### config.mk
export PLATFORM = ihp-sg13g2
export DESIGN_NAME = seg_scan_driver
export DESIGN_NICKNAME = d
export VERILOG_FILES = /design/src/rtl/seg_scan_driver.sv
export SDC_FILE = /design/constraint.sdc
export NUM_CORES = 1
export LEC_CHECK = 0
export BUFFER_PORTS_ARGS = -buffer_cell sg13g2_buf_2
export CAP_MARGIN = 30
export CORE_MARGIN = 17
export CORE_UTILIZATION = 50
export DETAILED_ROUTE_END_ITERATION = 16
export PLACE_DENSITY = 0.73
export SETUP_SLACK_MARGIN = 0.2
export SLEW_MARGIN = 20
export SYNTH_ARGS = -nofsm -noshare
export SYNTH_HDL_FRONTEND = slang
export SYNTH_SLANG_ARGS = --single-unit
### constraint.sdc
create_clock -name clk -period 1.3 [get_ports clk]
set_clock_uncertainty 0.2 [all_clocks]
set_input_delay 0.325 -clock clk [delete_from_list [all_inputs] [get_ports clk]]
set_output_delay 0.325 -clock clk [all_outputs]
set_load 0.02 [all_outputs]
### src/rtl/seg_scan_driver.sv
// ---------------------------------------------------------------------------
// seg_scan_driver
//
// Multiplexes a NUM_DIG-digit common-anode seven-segment display fed by the
// BCD calculate stage. Each digit owns one slot of DIV = CLK_FREQ/SCAN_HZ
// clock cycles. The first BLANK_CYC cycles of every slot are dark so the
// previous digit's segments never ghost onto the next digit. Inputs are
// snapshotted once per frame, at the start of digit 0's slot, so a frame that
// is being displayed never mixes old and new data.
//
// Ports
//   clk          system clock
//   rst          synchronous, active-high reset
//   data_in      4*NUM_DIG bits, nibble i is digit i (digit 0 is rightmost)
//   dat_en       NUM_DIG bits, 1 = digit i is lit during its slot
//   dot_en       NUM_DIG bits, 1 = decimal point lit on digit i (when lit)
//   seg_sel      NUM_DIG bits, active-low digit select, bit i drives digit i
//   seg_data     8 bits, active-low segments {dp,g,f,e,d,c,b,a}
//   frame_start  one-cycle pulse, the cycle after each input snapshot
//
// All outputs are registered and reflect the slot position of the previous
// cycle.
// ---------------------------------------------------------------------------
module seg_scan_driver #(
    parameter int NUM_DIG   = 8,
    parameter int CLK_FREQ  = 12000000,
    parameter int SCAN_HZ   = 1000,
    parameter int BLANK_CYC = 16
) (
    input  logic                 clk,
    input  logic                 rst,
    input  logic [4*NUM_DIG-1:0] data_in,
    input  logic [NUM_DIG-1:0]   dat_en,
    input  logic [NUM_DIG-1:0]   dot_en,
    output logic [NUM_DIG-1:0]   seg_sel,
    output logic [7:0]           seg_data,
    output logic                 frame_start
);

    localparam int DIV   = CLK_FREQ / SCAN_HZ;
    localparam int CNT_W = (DIV > 1) ? $clog2(DIV) : 1;
    localparam int IDX_W = (NUM_DIG > 1) ? $clog2(NUM_DIG) : 1;

    localparam logic [CNT_W-1:0] CNT_LAST  = CNT_W'(DIV - 1);
    localparam logic [CNT_W-1:0] BLANK_END = CNT_W'(BLANK_CYC);
    localparam logic [IDX_W-1:0] IDX_LAST  = IDX_W'(NUM_DIG - 1);

    // Each slot is split into a dark lead-in and a lit remainder.
    typedef enum logic {
        PH_BLANK = 1'b0,
        PH_SHOW  = 1'b1
    } phase_t;

    logic [CNT_W-1:0]     cnt;
    logic [IDX_W-1:0]     idx;
    logic [4*NUM_DIG-1:0] snap_data;
    logic [NUM_DIG-1:0]   snap_dat;
    logic [NUM_DIG-1:0]   snap_dot;

    logic                 frame_edge;
    phase_t               phase;
    logic [3:0]           cur_nib;
    logic [NUM_DIG-1:0]   sel_next;
    logic [7:0]           data_next;

    // Active-low segment patterns {dp,g,f,e,d,c,b,a}. Codes A..F are not hex
    // letters: A is a minus sign, B/D render as lower-case b/d, F is blank.
    function automatic logic [7:0] decode(input logic [3:0] nib);
        logic [7:0] pat;
        case (nib)
            4'h0:    pat = 8'hC0;
            4'h1:    pat = 8'hF9;
            4'h2:    pat = 8'hA4;
            4'h3:    pat = 8'hB0;
            4'h4:    pat = 8'h99;
            4'h5:    pat = 8'h92;
            4'h6:    pat = 8'h82;
            4'h7:    pat = 8'hF8;
            4'h8:    pat = 8'h80;
            4'h9:    pat = 8'h90;
            4'hA:    pat = 8'hBF;
            4'hB:    pat = 8'h83;
            4'hC:    pat = 8'hC6;
            4'hD:    pat = 8'hA1;
            4'hE:    pat = 8'h86;
            default: pat = 8'hFF;
        endcase
        return pat;
    endfunction

    // The first cycle of digit 0's slot marks the frame boundary.
    always_comb begin
        frame_edge = (cnt == '0) && (idx == '0);
    end

    // Slot counter and digit index. idx advances on the last cycle of a slot
    // and wraps after the leftmost digit.
    always_ff @(posedge clk) begin
        if (rst) begin
            cnt <= '0;
            idx <= '0;
        end else if (cnt == CNT_LAST) begin
            cnt <= '0;
            if (idx == IDX_LAST) begin
                idx <= '0;
            end else begin
                idx <= idx + 1'b1;
            end
        end else begin
            cnt <= cnt + 1'b1;
        end
    end

    // Frame snapshot. Captured while the display is blanked at the start of
    // slot 0, so the new snapshot is in place before any digit is lit.
    always_ff @(posedge clk) begin
        if (rst) begin
            snap_data   <= '0;
            snap_dat    <= '0;
            snap_dot    <= '0;
            frame_start <= 1'b0;
        end else begin
            frame_start <= frame_edge;
            if (frame_edge) begin
                snap_data <= data_in;
                snap_dat  <= dat_en;
                snap_dot  <= dot_en;
            end
        end
    end

    // Phase is a pure decode of the slot counter; no separate state register
    // is needed because the counter already encodes where we are in the slot.
    always_comb begin
        phase = PH_SHOW;
        if (cnt < BLANK_END) begin
            phase = PH_BLANK;
        end
    end

    // Next output values. Everything defaults to dark; only a SHOW cycle of
    // an enabled digit drives exactly one select low.
    always_comb begin
        sel_next  = '1;
        data_next = 8'hFF;
        cur_nib   = snap_data[{idx, 2'b00} +: 4];
        if (phase == PH_SHOW && snap_dat[idx]) begin
            sel_next  = ~(NUM_DIG'(1) << idx);
            data_next = decode(cur_nib);
            if (snap_dot[idx]) begin
                data_next[7] = 1'b0;
            end
        end
    end

    // Registered outputs keep the pins glitch-free.
    always_ff @(posedge clk) begin
        if (rst) begin
            seg_sel  <= '1;
            seg_data <= 8'hFF;
        end else begin
            seg_sel  <= sel_next;
            seg_data <= data_next;
        end
    end

endmodule
==> Word level (Yosys, flattened, before mapping) <==
Memories as Yosys holds them, arrays and structs flattened. A register that Yosys moved wholly into a read port is not among the register bits.
Cells that the tools add are included.
{ "word_totals": {"ff_bits": 82, "rom_bits": 112, "in_bits": 50, "output_inout_bits": 17, "word_cells": 32, "mem_count": 1} }
{ "op_classes": {"addsub": 2, "n_lt_le_gt_ge": 2, "eq_ne": 2, "n_shift": 2, "mux": 7, "bitwise_logic": 2, "n_reduce_logical": 6} }
{ "memory_table": {"columns": ["memory", "depth", "width", "read_ports", "rd_ports_with_merged_regs", "write_ports", "line_no", "text"], "rows": [
  ["(no name shown)", 16, 7, 1, 1, 0, "70", "case (nib)"]
]} }
{ "ops": {"columns": ["cell", "count"], "rows": [
  ["indexed part select 32 x 6 -> 4 bit", 1],
  ["adder 14 x 1 -> 14 bit (second input constant)", 1],
  ["== test 14 bit (second input constant)", 1],
  ["logical NOT 14 bit", 1],
  ["less-than comparator 14 x 5 -> 1 bit (second input constant)", 1],
  ["inverter 8 bit", 1],
  ["left shift 1 x 3 -> 8 bit (first input constant)", 1],
  ["binary-select mux 1 bit (select 3 bit)", 2],
  ["less-than comparator 3 x 4 -> 1 bit (second input constant)", 1],
  ["2-to-1 mux 1 bit", 4],
  ["OR reduction 2 bit", 2],
  ["adder 3 x 1 -> 3 bit (second input constant)", 1],
  ["== test 3 bit (second input constant)", 1],
  ["logical NOT 3 bit", 1],
  ["2-to-1 mux 3 bit", 1],
  ["logical AND 1 bit", 2],
  ["inverter 1 bit", 1]
]} }

==> Longest topological paths before layout <==
Gate-level depths: netlist of the first run.
{ "logic_depth": {"word_depth": 5, "ltp_mapped": 8, "mapped_depth_nobuf": 6} }

==> Least setup slack after synthesis of the first run <==
OpenSTA, ideal clock, no wires.
{ "synth_path": {"path_type": "reg-to-reg", "start": "register cnt[3]", "end": "register cnt[13]", "setup_time_ns": 0.122, "t_arrival_ns": 1.052, "required_ns": 0.978, "slack_ns": -0.074, "stages_incl_launch_ff": 7, "path_buffers": 0, "synth_period_minus_slack_ns": 1.374, "cell_sequence": "dfrbpq_1 nand4_1 nor2_2 and4_1 nand4_1 xor2_1 nor2_1"} }
{ "synth_via": {"elab_chain_len": 2, "word_cells_on_any_way": 3, "classes_between": "add/sub: 1; eq/ne: 1; reduce/logical: 1"} }
{ "synth_lines": {"columns": ["item", "line_no", "text"], "rows": [
  ["start, declared", "54", "logic [CNT_W-1:0] cnt;"],
  ["start signal, assigned", "110", "cnt <= cnt + 1'b1;"],
  ["branches (longest 2 deep; another with adder 14 x 1 -> 14 bit)", null, null]
]} }
Parallel ways; which one is timed is not known.
A chain may end at the register's enable or synchronous reset.

==> Worst setup path in the final report of the first run <==
{ "layout_path": {"start": "register cnt[13]", "end": "register snap_data[26]"} }
{ "layout_via": {"elab_chain_len": 2} }
{ "layout_lines": {"columns": ["item", "line_no", "text"], "rows": [
  ["logical NOT 14 bit", "93", "frame_edge = (cnt == '0) && (idx == '0);"],
  ["logical AND 1 bit", "93", null],
  ["end signal, assigned", "125", "snap_data <= data_in;"],
  ["end, declared", "56", "logic [4*NUM_DIG-1:0] snap_data;"]
]} }
Every way passes these cells.

==> results of run 1 <==
## power by group through the flow
stage	logic [mW]	clock network, mW	registers, mW
after floorplan	0.450	0	3.60
after global placement	0.567	0	3.62
after detailed placement	0.585	0	3.62
after CTS	0.835	1.67	3.59
after global routing	1.14	1.80	3.61
final	1.08	1.67	3.60
## placed cells by master (no fill, tap or decap), types with 2 or more instances in the layout
cell type / instances
buf_8: 52
a21oi_1: 10
dlygate4sd3_1: 48
buf_2: 67
tiehi: 82
nand2b_1: 4
nand4_1: 4
and3_1: 2
buf_4: 3
mux2_2: 3
nor3_2: 3
and4_1: 2
xnor2_1: 8
a21oi_2: 48
xor2_1: 9
nand3_1: 10
mux2_1: 3
nor2_1: 7
nand2_1: 25
mux4_1: 10
buf_1: 62
or4_1: 2
nor4_2: 2
inv_4: 2
and2_1: 3
nand2_2: 82
inv_2: 2
dfrbpq_2: 22
o21ai_1: 10
inv_1: 18
dfrbpq_1: 60
nand3b_1: 3
buf_16: 11
or2_1: 2
nor2_2: 19
## synthesized netlist by cell type, drive strengths merged
cell / number
a21o: 1
a21oi: 58
a221oi: 1
a22oi: 1
and2: 4
and3: 3
and4: 2
buf: 25
dfrbpq: 82
inv: 8
mux2: 6
mux4: 10
nand2: 107
nand2b: 4
nand3: 10
nand3b: 3
nand4: 4
nor2: 26
nor3: 4
nor4: 2
o21ai: 10
or2: 3
or4: 2
tiehi: 1
xnor2: 8
xor2: 9
## sequential cells by signal (all words and copies together), names as in the netlist
| register | cells |
|---|---|
| snap_dot | 8 |
| seg_sel | 8 |
| snap_data | 32 |
| frame_start | 1 |
| snap_dat | 8 |
| seg_data | 8 |
| idx | 3 |
| cnt | 14 |
## cell type report
cell class / count / area share [%]
Sequential cell: 82 / 34.2
Timing Repair Buffer: 226 / 27.1
Clock buffer: 17 / 3.30
Inverter: 8 / 0.490
Multi-Input combinational cell: 278 / 29.2
Tie cell: 82 / 5.02
Clock inverter: 14 / 0.642
## what timing repair did
| action | CTS | global route |
|---|---|---|
| setup buffers | 12 | 14 |
| hold buffers | 48 | 0 |
| setup endpoints to repair | 97 | 97 |
| pin swaps | 37 | 27 |
| hold endpoints to repair | 48 | 0 |
| gates resized for setup | 113 | 80 |
## cell families (layout without fill, tap and decap cells)
logic type	after synthesis	count (layout)	synth area share (%)
simple gates	174	174	19.7
flops	82	82	56.2
compound gates	71	71	9.16
buf+inv	33	265	4.57
xor+xnor	17	17	3.45
mux	16	16	6.90
other cells	1	82	0.101
## layer usage
layer	track usage (%)	share of wire, %	vias to the layer above
Metal2	27.4	58	1859
Metal3	13.1	36	182
Metal4	0.136	6.5	0
Metal5	0	0	-
Metal1	-	-	1945
## worst min-delay path by stage
stage,depth (start not counted),slack (ns),to,start
floorplan,1,0.06,cnt[0]$_SDFF_PP0_,cnt[0]$_SDFF_PP0_
global placement,2,0.08,snap_dat[2]$_SDFFE_PP0P_,snap_dat[2]$_SDFFE_PP0P_
detailed placement,2,0.09,snap_dat[2]$_SDFFE_PP0P_,snap_dat[2]$_SDFFE_PP0P_
CTS,2,0.1,snap_dat[2]$_SDFFE_PP0P_,snap_dat[2]$_SDFFE_PP0P_
global route,4,0.1,snap_data[27]$_SDFFE_PP0P_,rst
finish,2,0.1,snap_dat[1]$_SDFFE_PP0P_,snap_dat[1]$_SDFFE_PP0P_
## critical path, stage by stage, from the launching register on
cell      delay, ns
dfrbpq_2       0.19
nor4_2         0.13
nand3_1        0.11
buf_4          0.10
nor4_2         0.16
buf_2          0.14
buf_8          0.09
buf_16         0.08
nand2_2        0.06
a21oi_2        0.07
## stage by stage
stage | std cells | total power, mW
after floorplan | 475 | 4.05
after global placement | 602 | 4.19
after detailed placement | 602 | 4.21
after CTS | 693 | 6.10
after global routing | 707 | 6.55
final | 707 | 6.35
==> impl_results.md, run 1 <==
* Outcome: finished with violations
* Violated checks: fanout limit, setup timing
* Startpoint Class: register
* Final setup fails at 79
* Finished Core Util at 85.0%
* Cts bufs inserted at 17
* Number of well taps at 0
* Initial DRC Count at 359
* FMAX at 0.681 GHz
* Synth cell types at 33
* Total GRT Usage at 9.73%
* Layout cell share with drive strength beyond 1 at 45.1%
* Largest cells by area after synthesis: dfrbpq_1 (56%), nand2_1 (11%), a21oi_1 (7.4%)
* Fin crit share at 113%
* Max IR drop VDD at 7670 uV
* Worst Path Arrival at 1.47 ns
* FF/Latch Area at 0.00406 mm^2
* Global-route wire length before repair at 26200 um
* Pin count of the biggest net entering global routing at 17
* Later-pin clock latency in the skew report at 0.33 ns
* Fillers at 380
* Final TNS setup at -7.81 ns
* Drt total wl at 18900 um
* Diodes inserted at 0
* Detailed-placement wirelength estimate at 10800 um
* Routability congestion estimate at 0.506
* Max Slew Vio Count at 0
* Sw power at 1.26 mW
* Vias/cell at 5.64
* Post-route design area at 0.0119 mm^2
* WL Metal4 at 1230 um
* Largest area contributor in the netlist: dfrbpq_1
* Seq/Total Area, Yosys at 56.2%
* Buffers on Ports at 66
* Crit-path max FO at 8
* Post-Syn Instances at 394
* Min Tclk post-route at 1.47 ns
* Area of the multi-input gates at 0.00346 mm^2
* Worst reg2reg path depth at 9
* Via Count at 3986
* Number of max-cap violations at 0
* Nets at 745
* P_int at 5.09 mW
* Setup crit end: snap_data[26]$_SDFFE_PP0P_
* Clk pwr share at 26.2%
* Min-delay worst type: register to register
* Pins over their fanout limit at 1
* Initial Util at 51.3%
* Clock tree buffer depth at 2
* GRT overflow at 0
* Initial antenna violation count at 0
* Reg power frac at 56.8%
* Hold Violations, Final at 0
* DRC at 0
* Die X at 154 um
* Antenna Violating Nets Remaining at 0
* Worst Setup SP: cnt[13]$_SDFF_PP0_
* Leakage power at 270 nW
* RR Endpoint: snap_data[26]$_SDFFE_PP0P_
* Flops & latches, synth at 82
* Io pins at 67
* Power Density at 535 mW/mm^2
* Comb power frac at 17.0%
* Vias in the first global route at 3854
* Die H at 154 um
* Wire length on Metal2 at 11000 um
* Mean Syn Cell Area at 18.2 um^2
* Num rows at 31
* CTS Sinks at 82
* Synthesized cell area at 0.00715 mm^2
* Die outline area at 0.0236 mm^2
* Max-slew headroom at 89.8%
* DR WL/cell at 26.8 um
* WL Metal3 at 6740 um
* Fin Hold WS at 0.0969 ns
* Layout area overhead at 65.8%
* Area of placed instances at 0.00915 mm^2
* CTS tree: built
* R2R Setup Slk at -0.17 ns
* Clock transition at the registers of the reported paths at 0.04 ns
* Setup crit end kind: register
* DR pass1 iterations at 5
* Unrepaired setup endpoints after global routing: true
* Top-area cell type share of the netlist area at 56.2%
* Critical path class: register to register
* Reg2Reg Launch Point: cnt[13]$_SDFF_PP0_
* Pre-CTS setup slack at -0.155 ns
* Yosys warning count at 1
* Core ar. at 0.0139 mm^2
* H-tree levels at 4
* Required @ worst endpoint at 1.30 ns
* Final Worst Setup Slack at -0.169 ns
* Root buffer cell: buf_4
* Sw Ratio at 19.8%
* Worst-margin pin slew at 0.255 ns
(Power assumes the default switching activity.)
==> run 2, diff against run 1 <==
--- a/config.mk
+++ b/config.mk
@@ -11,6 +11,7 @@
 export CORE_UTILIZATION = 50
 export DETAILED_ROUTE_END_ITERATION = 16
 export PLACE_DENSITY = 0.73
+export RECOVER_POWER = 25
 export SETUP_SLACK_MARGIN = 0.2
 export SLEW_MARGIN = 20
 export SYNTH_ARGS = -nofsm -noshare
==> impl_results.md, run 2 (synthesis results as in run 1) <==
* Outcome: finished with violations
* Violated checks: fanout limit, setup timing
* WL Metal4 at 1220 um
* Max-slew headroom at 89.9%
* Regs by FF count: snap_data (32), cnt (14)
* Required @ worst endpoint at 1.31 ns
* Commonest cells after routing, fill and taps aside: nand2_2 (82), tiehi (82), buf_2 (67)
* Sw power at 1.26 mW
* Clk pwr share at 26.2%
* H-tree levels at 4
* Critical path class: register to register
* Worst-margin pin slew at 0.254 ns
* Crit path depth at 7
* Slowest cell on crit path: mux4_1
* Non-filler cells, final at 707
* Placed cell count at 602
* Routability congestion estimate at 0.506
* WL Metal3 at 6740 um
* Pin count of the biggest net entering global routing at 17
* CTS tree: built
* FMAX at 0.681 GHz
* Via Count at 3991
* Crit-path max FO at 6
* RR Endpoint: seg_data[4]$_SDFF_PP1_
* Largest register FFs at 32
* Leakage power at 270 nW
* Setup crit end kind: register
* Worst Path Arrival at 1.48 ns
* Clock tree buffer depth at 2
* Die H at 154 um
* Core ar. at 0.0139 mm^2
* Io pins at 67
* Total GRT Usage at 9.73%
* Later-pin clock latency in the skew report at 0.33 ns
* Initial antenna violation count at 0
* Number of max-cap violations at 0
* Fin crit share at 113%
* DR pass1 iterations at 5
* Reg power frac at 56.7%
* Area of placed instances at 0.00915 mm^2
* Layout cell share with drive strength beyond 1 at 44.7%
* Die outline area at 0.0236 mm^2
* Final setup fails at 79
* Max Slew Vio Count at 0
* P_int at 5.09 mW
* Power consumption at 6.35 mW
* Critical path cell sequence: buf_8 > mux4_1 > mux2_2 > nand2b_1 > inv_1 > a221oi_1 > o21ai_1
* Startpoint Class: register
* Max incr delay on CP at 0.24 ns
* Antenna Violating Nets Remaining at 0
* Max IR drop VDD at 7670 uV
* DR WL/cell at 26.8 um
* Pins over their fanout limit at 1
* Finished Core Util at 84.9%
* Sw Ratio at 19.8%
* Worst reg2reg path depth at 7
* Unrepaired setup endpoints after global routing: true
* Power Density at 536 mW/mm^2
* Min Tclk post-route at 1.47 ns
* Min-delay worst type: register to register
* Detailed-placement wirelength estimate at 10800 um
* Drt total wl at 18900 um
* Final Worst Setup Slack at -0.169 ns
* Post-route design area at 0.0118 mm^2
* Initial DRC Count at 361
* Worst Setup SP: idx[0]$_SDFFE_PP0P_
* Layout area overhead at 65.6%
* Die X at 154 um
* Vias in the first global route at 3854
* Vias/cell at 5.64
* Fin Hold WS at 0.0969 ns
* GRT overflow at 0
* Crit path buf inv count at 2
* CTS Sinks at 82
* Root buffer cell: buf_4
* Number of well taps at 0
* Cts bufs inserted at 17
* Hold Violations, Final at 0
* Setup crit end: seg_data[4]$_SDFF_PP1_
* Comb power frac at 17.0%
* Global-route wire length before repair at 26200 um
* Top reg by flops: snap_data
* Nets at 745
* Num rows at 31
* Reg2Reg Launch Point: idx[0]$_SDFFE_PP0P_
* Wire length on Metal2 at 11000 um
* Clock transition at the registers of the reported paths at 0.04 ns
* DRC at 0
* Critical path's top delay family: multiplexers
* Diodes inserted at 0
* Initial Util at 51.3%
* Buffers on Ports at 66
* R2R Setup Slk at -0.17 ns
## run 2: metal layers
layer / up-vias / track usage [%] / part of all wire (%)
Metal3: 183 / 13.1 / 36
Metal5: - / 0 / 0
Metal2: 1863 / 27.4 / 58
Metal4: 0 / 0.136 / 6.4
Metal1: 1945 / - / -
## run 2: how the worst min path moves through the flow
stage,slack (ns),end,start,cells after the start
after floorplan,0.06,cnt[0]$_SDFF_PP0_,cnt[0]$_SDFF_PP0_,1
final,0.1,snap_dat[1]$_SDFFE_PP0P_,snap_dat[1]$_SDFFE_PP0P_,2
after detailed placement,0.09,snap_dat[2]$_SDFFE_PP0P_,snap_dat[2]$_SDFFE_PP0P_,2
after global placement,0.08,snap_dat[2]$_SDFFE_PP0P_,snap_dat[2]$_SDFFE_PP0P_,2
after CTS,0.1,snap_dat[2]$_SDFFE_PP0P_,snap_dat[2]$_SDFFE_PP0P_,2
after global routing,0.1,snap_data[27]$_SDFFE_PP0P_,rst,4
## run 2: power groups by stage
| stage | combinational, mW | clock (mW) | sequential [mW] |
|---|---|---|---|
| after floorplan | 0.450 | 0 | 3.60 |
| after global placement | 0.567 | 0 | 3.62 |
| after detailed placement | 0.585 | 0 | 3.62 |
| after CTS | 0.835 | 1.67 | 3.59 |
| after global routing | 1.14 | 1.80 | 3.61 |
| final | 1.08 | 1.67 | 3.60 |
## run 2: repair_timing
| item | 4_1_cts | 5_1_grt |
|---|---|---|
| endpoints found under the setup margin | 97 | 97 |
| hold buffers | 48 | 0 |
| setup buffers | 12 | 14 |
| pin swaps | 37 | 27 |
| resized for setup | 113 | 80 |
| hold endpoints to repair | 48 | 0 |
## run 2: worst reg2reg max path: stages, from the launching register on
cell and delay [ns]:
dfrbpq_2 0.22, buf_8 0.10, mux4_1 0.25, mux2_2 0.20
nand2b_1 0.08, inv_1 0.05, a221oi_1 0.18, o21ai_1 0.07
## run 2: final cells by class
| type | instances | area [um^2] |
|---|---|---|
| clock buffers | 17 | 392 |
| clock inverters | 14 | 76.2 |
| multi-input cells | 278 | 3460 |
| inverters | 8 | 58.1 |
| flip-flops and latches | 82 | 4050 |
| repair buffers | 226 | 3200 |
| tie cells | 82 | 595 |
| fillers | 382 | 2110 |
## run 2: through the flow
| step | setup WS, ns | TNS, ns |
|---|---|---|
| 6_report | -0.169 | -7.81 |
| 5_1_grt | -0.229 | -12.08 |
| 4_1_cts | -0.0983 | -3.66 |
| 3_5_place_dp | -0.155 | -4.21 |
| 3_3_place_gp | -0.120 | -2.00 |
| 2_1_floorplan | -0.0289 | -0.133 |
==> run 3, diff against run 2 <==
==> constraint.sdc (replaced) <==
create_clock -name clk -period 1.3 [get_ports clk]
set_clock_uncertainty 0.2 [all_clocks]
set_input_delay 0.26 -clock clk [delete_from_list [all_inputs] [get_ports clk]]
set_output_delay 0.26 -clock clk [all_outputs]
set_load 0.02 [all_outputs]
==> impl_results.md, run 3 (synthesis results as in run 1) <==
* Outcome: finished with violations
* Violated checks: fanout limit, setup timing
* Layout cell share with drive strength beyond 1 at 46.2%
* DRC at 0
* Worst-margin pin slew at 0.294 ns
* Buffers on Ports at 66
* Max incr delay on CP at 0.19 ns
* Initial DRC Count at 333
* Max-slew headroom at 88.3%
* Max Slew Vio Count at 0
* Number of well taps at 0
* DR pass1 iterations at 4
* Vias in the first global route at 3825
* Drt total wl at 19700 um
* GRT overflow at 0
* Regs by FF count: snap_data (32), cnt (14)
* Top reg by flops: snap_data
* Post-route design area at 0.0121 mm^2
* Critical path class: register to register
* Min-delay worst type: primary input to register
* Reg power frac at 55.5%
* Comb power frac at 18.5%
* Detailed-placement wirelength estimate at 10400 um
* Required @ worst endpoint at 1.30 ns
* Crit-path max FO at 5
* Pin count of the biggest net entering global routing at 17
* Total GRT Usage at 9.15%
* Clock tree buffer depth at 2
* Number of max-cap violations at 0
* Global-route wire length before repair at 24700 um
* Num rows at 31
* Fin crit share at 115%
* Final Worst Setup Slack at -0.195 ns
* Leakage power at 261 nW
* Final setup fails at 81
* Clock transition at the registers of the reported paths at 0.04 ns
* Vias/cell at 5.76
* Max IR drop VDD at 13300 uV
* Most common cell after layout, fill and taps aside: nand2_2
* Slowest cell on crit path: dfrbpq_2
* Pre-CTS setup slack at -0.144 ns
* Hold Violations, Final at 0
* Worst Path Arrival at 1.50 ns
* Io pins at 67
* Core ar. at 0.0139 mm^2
* Setup crit end kind: register
* Final TNS setup at -11.34 ns
* Sw power at 1.30 mW
* Die X at 154 um
* Unrepaired setup endpoints after global routing: true
* Cts bufs inserted at 17
* Initial antenna violation count at 0
* Startpoint Class: register
* Later-pin clock latency in the skew report at 0.34 ns
* Largest register FFs at 32
* Root buffer cell: buf_4
* Sw Ratio at 20.1%
* Commonest cells after routing, fill and taps aside: nand2_2 (92), tiehi (82), buf_2 (72)
* P_int at 5.18 mW
* DR WL/cell at 27.4 um
* CTS Sinks at 82
* Pins over their fanout limit at 1
* Wire length on Metal2 at 11200 um
* FMAX at 0.669 GHz
* Routability congestion estimate at 0.492
* Min Tclk post-route at 1.50 ns
* Diodes inserted at 0
* Initial Util at 51.3%
* Layout area overhead at 68.7%
* Finished Core Util at 86.5%
* Area of placed instances at 0.00908 mm^2
* Antenna Violating Nets Remaining at 0
* Power Density at 537 mW/mm^2
* Nets at 757
* H-tree levels at 4
* Clk pwr share at 25.9%
* Die outline area at 0.0236 mm^2
* WL Metal4 at 1870 um
* Via Count at 4140
* WL Metal3 at 6680 um
* CTS tree: built
* Critical path cell sequence: nor4_2 > nand3_1 > buf_4 > nor4_2 > buf_2 > buf_8 > buf_8 > nand2_1 > a21oi_1
* Die H at 154 um
==> run 3: cell count changes in the layout (fill, tap and decap cells not counted), sizes merged <==
cell         delta
dlygate4sd3     +1
buf            +11
==> run 3: worst paths after layout <==
path,startpoint,endpoint,slack (ns),depth (start not counted)
worst max-delay path,cnt[13]$_SDFF_PP0_,snap_dot[0]$_SDFFE_PP0P_,-0.20,9
worst min-delay path,rst,snap_dot[3]$_SDFFE_PP0P_,0.06,3
worst max register to register,cnt[13]$_SDFF_PP0_,snap_dot[0]$_SDFFE_PP0P_,-0.20,9
worst min register to register,snap_data[22]$_SDFFE_PP0P_,snap_data[22]$_SDFFE_PP0P_,0.11,2
==> run 3: what timing repair did <==
item,4_1_cts,5_1_grt
setup endpoints to repair,80,98
setup buffers,25,13
hold endpoints to repair,48,1
pin swaps,62,51
hold buffers,48,1
resized for setup,99,119
==> run 3: critical path: cells and delay by family (launching register included) <==
kind	cells	cell delay (ns)
buffers and inverters	4	0.42
AO/OA/AOI/OAI	1	0.11
flip-flops	1	0.19
AND/OR/NAND/NOR	4	0.45
==> run 3: routing by layer <==
layer / global-route usage, % / part of all wire (%) / up-vias
Metal5: 0 / 0 / -
Metal4: 0.0969 / 9.5 / 0
Metal3: 11.9 / 34 / 241
Metal2: 26.4 / 57 / 1941
Metal1: - / - / 1958
==> run 3: metrics by stage <==
step | total power, mW | instances | hold WS, ns
3_5_place_dp | 4.19 | 601 | 0.0896
4_1_cts | 6.05 | 705 | -0.105
5_1_grt | 6.68 | 719 | 0.0619
6_report | 6.48 | 719 | 0.0564
2_1_floorplan | 4.05 | 475 | 0.0645
3_3_place_gp | 4.18 | 601 | 0.0793
==> run 3: layout make-up <==
class,count,area (um^2)
sequential,82,4050
clock buffer,17,392
timing repair buffer,238,3400
clock inverter,14,76.2
multi-input combinational,278,3490
inverter,8,59.9
tie,82,595
fill,373,1890
==> run 3: power groups by stage <==
stage | registers, mW | logic (mW) | clock network, mW
floorplan | 3.60 | 0.450 | 0
global placement | 3.61 | 0.564 | 0
detailed placement | 3.62 | 0.576 | 0
CTS | 3.58 | 0.797 | 1.67
global route | 3.61 | 1.25 | 1.81
finish | 3.60 | 1.20 | 1.68
